**src/rtl/seg7_pkg.sv**
```systemverilog
// Shared seven-segment definitions.
//   SEG7_FONT    : 16-entry glyph table, 8 bits {dp,g,f,e,d,c,b,a}, dp always 0
//   SEG7_DP_BIT  : bit position of the decimal point in the output byte
//   seg7_encode  : 4-bit value -> 7-bit {g..a} pattern, bit = 1 means segment lit
package seg7_pkg;

  localparam int SEG7_DP_BIT = 7;

  localparam logic [7:0] SEG7_FONT [0:15] = '{
    8'h3F, 8'h06, 8'h5B, 8'h4F,   // 0 1 2 3
    8'h66, 8'h6D, 8'h7D, 8'h07,   // 4 5 6 7
    8'h7F, 8'h6F, 8'h77, 8'h7C,   // 8 9 A b
    8'h39, 8'h5E, 8'h79, 8'h71    // C d E F
  };

  function automatic logic [6:0] seg7_encode(input logic [3:0] d);
    logic [7:0] entry;
    entry = SEG7_FONT[d];
    return entry[6:0];
  endfunction

endpackage

```
**src/rtl/seg7_decoder.sv**
```systemverilog
// Combinational hex-to-seven-segment decoder.
//   digit : in  4  value 0..15
//   glyph : out 7  {g,f,e,d,c,b,a}, bit = 1 means segment lit (active-high)
module seg7_decoder
  import seg7_pkg::*;
(
  input  logic [3:0] digit,
  output logic [6:0] glyph
);

  always_comb begin
    glyph = seg7_encode(digit);
  end

endmodule

```
**src/rtl/dut_seven_segment_1.sv**
```systemverilog
// Free-running single-digit counter driving a 7-segment display with decimal point.
// The digit advances once every TICKS_PER_STEP clocks, counting 0..MAX_DIGIT and
// wrapping to 0. The decimal point lights while the digit sits at MAX_DIGIT.
//   clk : in  1  system clock
//   rst : in  1  synchronous active-high reset
//   seg : out 8  registered {dp,g,f,e,d,c,b,a}; inverted when ACTIVE_LOW = 1
module dut_seven_segment_1
  import seg7_pkg::*;
#(
  parameter int TICKS_PER_STEP = 1,
  parameter int MAX_DIGIT      = 9,
  parameter bit ACTIVE_LOW     = 1'b0
) (
  input  logic       clk,
  input  logic       rst,
  output logic [7:0] seg
);

  localparam int TICK_W = $clog2(TICKS_PER_STEP + 1);
  localparam logic [TICK_W-1:0] TICK_LAST  = TICK_W'(TICKS_PER_STEP - 1);
  localparam logic [3:0]        DIGIT_LAST = 4'(MAX_DIGIT);
  localparam logic [7:0]        POLARITY   = ACTIVE_LOW ? 8'hFF : 8'h00;
  // Reset shows digit 0; MAX_DIGIT >= 1 so the dp is never set here.
  localparam logic [7:0]        SEG_RESET  = {1'b0, seg7_encode(4'd0)} ^ POLARITY;

  logic [TICK_W-1:0] tick;
  logic [TICK_W-1:0] tick_next;
  logic [3:0]        digit;
  logic [3:0]        digit_next;
  logic              step;
  logic [6:0]        glyph;
  logic [7:0]        seg_next;

  always_comb begin
    step       = (tick == TICK_LAST);
    tick_next  = step ? '0 : tick + TICK_W'(1);
    digit_next = digit;
    if (step) begin
      digit_next = (digit == DIGIT_LAST) ? 4'd0 : digit + 4'd1;
    end
  end

  // Decode the upcoming digit so seg updates on the same edge as the digit itself.
  seg7_decoder u_decoder (
    .digit (digit_next),
    .glyph (glyph)
  );

  always_comb begin
    seg_next = {(digit_next == DIGIT_LAST), glyph} ^ POLARITY;
  end

  always_ff @(posedge clk) begin
    if (rst) begin
      tick  <= '0;
      digit <= 4'd0;
      seg   <= SEG_RESET;
    end else begin
      tick  <= tick_next;
      digit <= digit_next;
      seg   <= seg_next;
    end
  end

endmodule

```
**config.mk**
```make
export PLATFORM = ihp-sg13g2
export DESIGN_NAME = dut_seven_segment_1
export DESIGN_NICKNAME = d
export VERILOG_FILES = /design/src/rtl/seg7_pkg.sv /design/src/rtl/seg7_decoder.sv /design/src/rtl/dut_seven_segment_1.sv
export SDC_FILE = /design/constraint.sdc
export NUM_CORES = 1
export LEC_CHECK = 0
export BUFFER_PORTS_ARGS = -buffer_cell sg13g2_buf_4
export CORE_AREA = 18 18 81 84
export DETAILED_ROUTE_END_ITERATION = 10
export DIE_AREA = 0 0 99 102
export PLACE_DENSITY = 0.57
export SLEW_MARGIN = 0
export SYNTH_ARGS = -nofsm -noshare
export SYNTH_HDL_FRONTEND = slang
export SYNTH_SLANG_ARGS = --single-unit
```
**constraint.sdc**
```tcl
create_clock -name clk -period 2.1 [get_ports clk]
set_clock_uncertainty 0.1 [all_clocks]
set_input_delay 0.42 -clock clk [delete_from_list [all_inputs] [get_ports clk]]
set_output_delay 0.42 -clock clk [all_outputs]
set_load 0.01 [all_outputs]
```
==> impl_metrics.tcl, run 1 <==
set metrics [dict create \
    cts.sinks 13 \
    fmax_mhz 905 \
    viasPerCell 5.83 \
    cts_tree "done" \
    critPathSlowestCell "dfrbpq_1" \
    status "finished clean" \
    synth_seq_cells 13 \
    reg2reg_depth 5 \
    area_delta_synth_final_pct 19.6 \
    critPathKind "reg -> reg" \
    vias 647 \
    hold_viol 0 \
    syn_inst 84 \
    fin_setup_tns_ns 0 \
    endpoint_kind "register" \
    p_switching_uw 84.0 \
    clkLatencyLatePin_ns 0.17 \
    start_kind "register" \
    antenna_cells 0 \
    worstPathArrival_ns 1.06 \
    hold_slack_ns 0.282 \
    cts_setup_buffers 0 \
    drtIter0Drc 53 \
    wire_per_inst_um 19.7 \
    drv_slew 0 \
    p_int_uw 395 \
    rows 17 \
    post-place-ws_ns 0.984 \
    final.fill_count 269 \
    drtAntennaViolNets 0 \
    synth_cell_types 27 \
    fin_crit_sh_pct 52.6 \
    post-route-util_pct 39.8 \
    cp_cell_sequence "buf_1 -> nand2b_1 -> mux2_1 -> a22oi_1 -> nor2_1" \
    fin_nets 114 \
    wl_metal3_um 915 \
    grt_pass1_wl_um 3680 \
    start_util_pct 33.3 \
    wl_um 2190 \
    cp.required_ns 2.05 \
    final_cell_area_um2 1600 \
    clkPwrFrac_pct 16.6 \
    setup_slack_ns 0.995 \
    powerDensity_nw_per_um2 300 \
    cp_max_fo 8 \
    grt_start_max_net_pins 9 \
    layout-drive-gt1-share_pct 17.1 \
    cts_buffer_depth 2 \
    wl_metal2_um 1210 \
    drv_fanout 0 \
    worstMarginPinSlew_ns 0.176 \
    ys_warn_count 1 \
    core_um2 4010 \
    numCtsBuffers 3 \
    crit_family "flip-flops" \
    antenna_found_initial 0 \
    grt_usage_pct 3.30 \
    place_area_um2 1560 \
    cts.reportedPaths.clkPinSlew_ns 0.07 \
    die_h_um 102 \
    hp-class "reg -> reg" \
    worst_path_largest_cell_delay_ns 0.27 \
    gp_congestion 0.436 \
    port_buffers 9 \
    swShare_pct 17.5 \
    cts_resized 0 \
    finalSetupViolCount 0 \
    metal4_length_um 60 \
    ir_worst_vdd_v 0.000934 \
    clock-root-buffer "buf_2" \
    die_area_um2 10100 \
    avgSynthCellArea_um2 15.9 \
    grt_pass1_vias 629 \
    dieWidth_um 99 \
    pwr-share-seq_pct 71.6 \
    drc_errors 0 \
    htreeDepth 1 \
    whs_path_depth 2 \
    path_buf_inv 1 \
    ioPinCount 10 \
    first_pass_iters 4 \
    hold_buffers 0 \
    period_needed_ns 1.10 \
    cp_num_cells 5 \
    rsz0062_at_grt "no" \
    overflow 0 \
    seq_area_frac_synth_pct 47.7 \
    dp_hpwl_um 1730 \
    taps 0 \
    combPwrFrac_pct 11.9 \
    cap_violations 0 \
    slew_headroom_pct 93.0 \
    syn-cell-area_um2 1340 \
    p_leak_uw 0.154 \
]
## sequential cells by signal (all words and copies together), names as in the netlist
name / flops
seg: 8
digit: 4
tick: 1
## layout by cell type, fill, tap and decap left out, types with 2 or more instances in the layout
master    Yosys  routed
dfrbpq_1     13      13
tiehi         1      13
nor2_1        9       9
o21ai_1       9       9
buf_4         0       9
nand2_1       6       6
buf_1         2       6
a21oi_1       5       5
inv_1         3       4
nor2b_2       4       4
a22oi_1       4       4
a221oi_1      3       3
nor3_1        3       3
nand3_1       3       3
mux2_1        3       3
buf_2         2       3
nand2b_2      2       2
a21o_1        2       2
## cell type report
type	count	area (um2)	share of cell area [%]
tie cells	14	102	6.36
flip-flops and latches	13	637	39.9
clock buffers	3	27.2	1.70
clock inverters	1	5.44	0.341
repair buffers	15	174	10.9
inverters	3	16.3	1.02
multi-input cells	62	635	39.8
## kinds of logic (layout without fill, tap and decap cells)
family / Yosys count / after routing / share of synthesized area [%]
and+or+nand+nor: 35 / 35 / 24.5
AOI/OAI and AO/OA: 23 / 23 / 17.9
DFF: 13 / 13 / 47.7
buffers and inverters: 7 / 22 / 3.67
muxes: 3 / 3 / 4.08
other: 2 / 14 / 1.09
xor gates and xnor gates: 1 / 1 / 1.09
## worst paths after layout
check / slack, ns / endpoint / from
worst max-delay path: 1.0 / seg[6] / digit[2]
worst min-delay path: 0.28 / seg[0] / digit[3]
worst max register to register: 1.0 / seg[6] / digit[2]
worst min register to register: 0.28 / seg[0] / digit[3]
## worst register-to-register path, stage by stage, from the launching register on
cell      delay, ns
dfrbpq_1       0.27
buf_1          0.18
nand2b_1       0.15
mux2_1         0.16
a22oi_1        0.06
nor2_1         0.06
## power by group through the flow
stage / Sequential [uW] / Combinational [uW] / Clock (uW)
3_5_place_dp: 349 / 57.0 / 0
6_report: 343 / 56.9 / 79.4
4_1_cts: 342 / 57.2 / 85.8
2_1_floorplan: 350 / 33.9 / 0
5_1_grt: 342 / 63.5 / 95.1
3_3_place_gp: 349 / 56.7 / 0
## metal layers
metal | track usage, % | up-vias | part of all wire (%)
Metal4 | 0 | 0 | 2.7
Metal5 | 0 | - | 0
Metal2 | 8.89 | 289 | 55
Metal1 | - | 343 | -
Metal3 | 4.72 | 15 | 42
## cells in the mapped netlist
cell type	number	area share (%)
tielo	1	0.54
nor2b_1	1	0.68
nor3_1	3	2.0
xnor2_1	1	1.1
nand2b_1	1	0.68
a221oi_1	3	3.3
a22oi_1	4	3.2
nor2b_2	4	3.8
a21oi_1	5	3.4
o21ai_1	9	6.1
a21o_1	2	1.9
and2_1	1	0.68
nor2_2	1	0.82
nand3_1	3	2.0
or2_1	1	0.68
nand2b_2	2	2.2
inv_1	3	1.2
and3_1	1	0.95
nor2_1	9	4.9
buf_1	2	1.1
dfrbpq_1	13	48
nand2_1	6	3.3
nand3b_1	1	0.95
mux2_1	3	4.1
nand4_1	1	0.82
tiehi	1	0.54
buf_2	2	1.4
## through the flow
stage / total power (uW) / instances
floorplan: 384 / 96
global placement: 406 / 107
detailed placement: 406 / 107
CTS: 485 / 111
global route: 501 / 111
finish: 479 / 111
Note: power is estimated with default switching activity, not from simulation.
==> run 2, diff against run 1 <==
- clock period: 2.1 -> 1.05 ns (I/O delays scaled with it)
==> run 2 against run 1 <==
Effect of this change:
- flip-flop and latch count is the same
- register-to-register slack lost 0.94 ns
- power grew 100%
- global-route usage is the same
- sequential share of layout area shrank 1.1 points
- worst hold slack lost 0.17 ns
- worst setup slack lost 0.94 ns
- critical endpoint is now seg[0]
==> impl_metrics.tcl, run 2 (same netlist as run 1, synthesis figures left out) <==
set metrics [dict create \
    whs_path_depth 2 \
    htreeDepth 1 \
    endpoint_kind "register" \
    top_register "seg" \
    hp-class "in -> reg" \
    clkLatencyLatePin_ns 0.17 \
    wire_per_inst_um 19.7 \
    final_cell_area_um2 1650 \
    gp_congestion 0.436 \
    reg_top3 "seg: 8 flops, digit: 4 flops, tick: 1 flops" \
    cts.sinks 13 \
    worstMarginPinSlew_ns 0.159 \
    drtAntennaViolNets 0 \
    grt_pass1_wl_um 3540 \
    drc_errors 0 \
    worst_path_largest_cell_delay_ns 0.26 \
    cts.reportedPaths.clkPinSlew_ns 0.08 \
    numCtsBuffers 3 \
    vias 691 \
    critPathKind "reg -> reg" \
    taps 0 \
    die_area_um2 10100 \
    ir_worst_vdd_v 0.00226 \
    cp_cell_sequence "buf_1 -> nor2b_2 -> nor3_1 -> a21o_1 -> a22oi_1" \
    dieWidth_um 99 \
    fmax_mhz 1010 \
    area_delta_synth_final_pct 23.2 \
    viasPerCell 5.91 \
    layout-drive-gt1-share_pct 18.8 \
    post-route-util_pct 41.0 \
    overflow 0 \
    ioPinCount 10 \
    cts_tree "done" \
    min_to "digit[0]" \
    finalSetupViolCount 0 \
    first_pass_iters 4 \
    drv_fanout 0 \
    worstPathArrival_ns 0.94 \
    powerDensity_nw_per_um2 589 \
    r2r_end "seg[0]" \
    fin_nets 120 \
    start_util_pct 33.3 \
    status "finished clean" \
    grt_usage_pct 3.30 \
    worstSetupStartpoint "digit[2]" \
    place_area_um2 1580 \
    largest_register_ffs 8 \
    cp.required_ns 1.00 \
    rrSetupSlack_ns 0.06 \
    rows 17 \
    reg2reg_depth 5 \
    cts_buffer_depth 2 \
    hold_slack_ns 0.116 \
    grt_pass1_vias 569 \
    critPathSlowestCell "dfrbpq_1" \
    cp_max_fo 8 \
    drv_slew 0 \
    antenna_found_initial 0 \
    fin_crit_sh_pct 94.5 \
    slew_headroom_pct 93.6 \
    dp_hpwl_um 1700 \
    port_buffers 9 \
    clock-root-buffer "buf_2" \
    wl_um 2310 \
    post-place-ws_ns 0.0555 \
    grt_start_max_net_pins 9 \
    setup_slack_ns 0.0576 \
    period_needed_ns 0.992 \
    antenna_cells 0 \
    min_from "rst" \
    drtIter0Drc 119 \
    die_h_um 102 \
    final_cell_mix "13 x tiehi, 12 x dfrbpq_1, 11 x buf_1" \
    hold_viol 0 \
    start_kind "register" \
    final.fill_count 258 \
    p_leak_uw 0.153 \
    layout_commonest_cell "tiehi" \
    cap_violations 0 \
    core_um2 4010 \
    r2r-start "digit[2]" \
]
==> run 2: cell count changes in the layout (fill, tap and decap cells not counted) <==
cell / change
inv_2: +1
buf_1: +5
dfrbpq_2: +1
inv_1: -1
dfrbpq_1: -1
buf_2: +1
==> run 2: cell type report <==
type	count	area, um2	share of cell area (%)
clock buffers	3	27.2	1.65
clock inverters	1	5.44	0.331
inverters	3	18.1	1.10
multi-input cells	62	635	38.6
flip-flops and latches	13	639	38.8
tie cells	14	102	6.17
repair buffers	21	220	13.3
==> run 2: report_power, final <==
group          total (uW)  switching, uW  internal (uW)
combinational         120           61.2           59.0
sequential            687           11.8            675
clock                 163            102           60.4
total                 970            175            794
==> run 2: timing repair <==
action,CTS,global route
hold buffers,0,0
endpoints found under the setup margin,0,4
setup buffers,0,4
resized for setup,0,2
==> run 2: routing by layer <==
layer / up-vias / GRT usage, % / routed length, um
Metal2: 313 / 9.36 / 1260
Metal1: 355 / - / -
Metal5: - / 0 / 0
Metal4: 0 / 0 / 149
Metal3: 23 / 4.35 / 893
==> run 2: stage by stage <==
step,total power [uW],cells,setup TNS (ns)
6_report,970,117,0
5_1_grt,1010,117,-0.00610
4_1_cts,973,113,0
3_5_place_dp,813,109,0
3_3_place_gp,812,109,0
2_1_floorplan,768,96,0
==> run 2: critical path, delay by kind of cell, from the launching register on <==
family / cells / cell delay (ns)
buffers and inverters: 1 / 0.12
AOI/OAI and AO/OA: 2 / 0.21
DFF: 1 / 0.26
and+or+nand+nor: 2 / 0.18
==> run 2: worst max-delay path by stage <==
| stage | slack (ns) | to | cells after the start |
|---|---|---|---|
| CTS | 0.03 | seg[3] | 4 |
| detailed placement | 0.06 | seg[3] | 4 |
| floorplan | 0.13 | seg[3] | 4 |
| finish | 0.06 | seg[0] | 5 |
| global placement | 0.08 | seg[3] | 4 |
| global route | -0.003 | digit[3] | 4 |
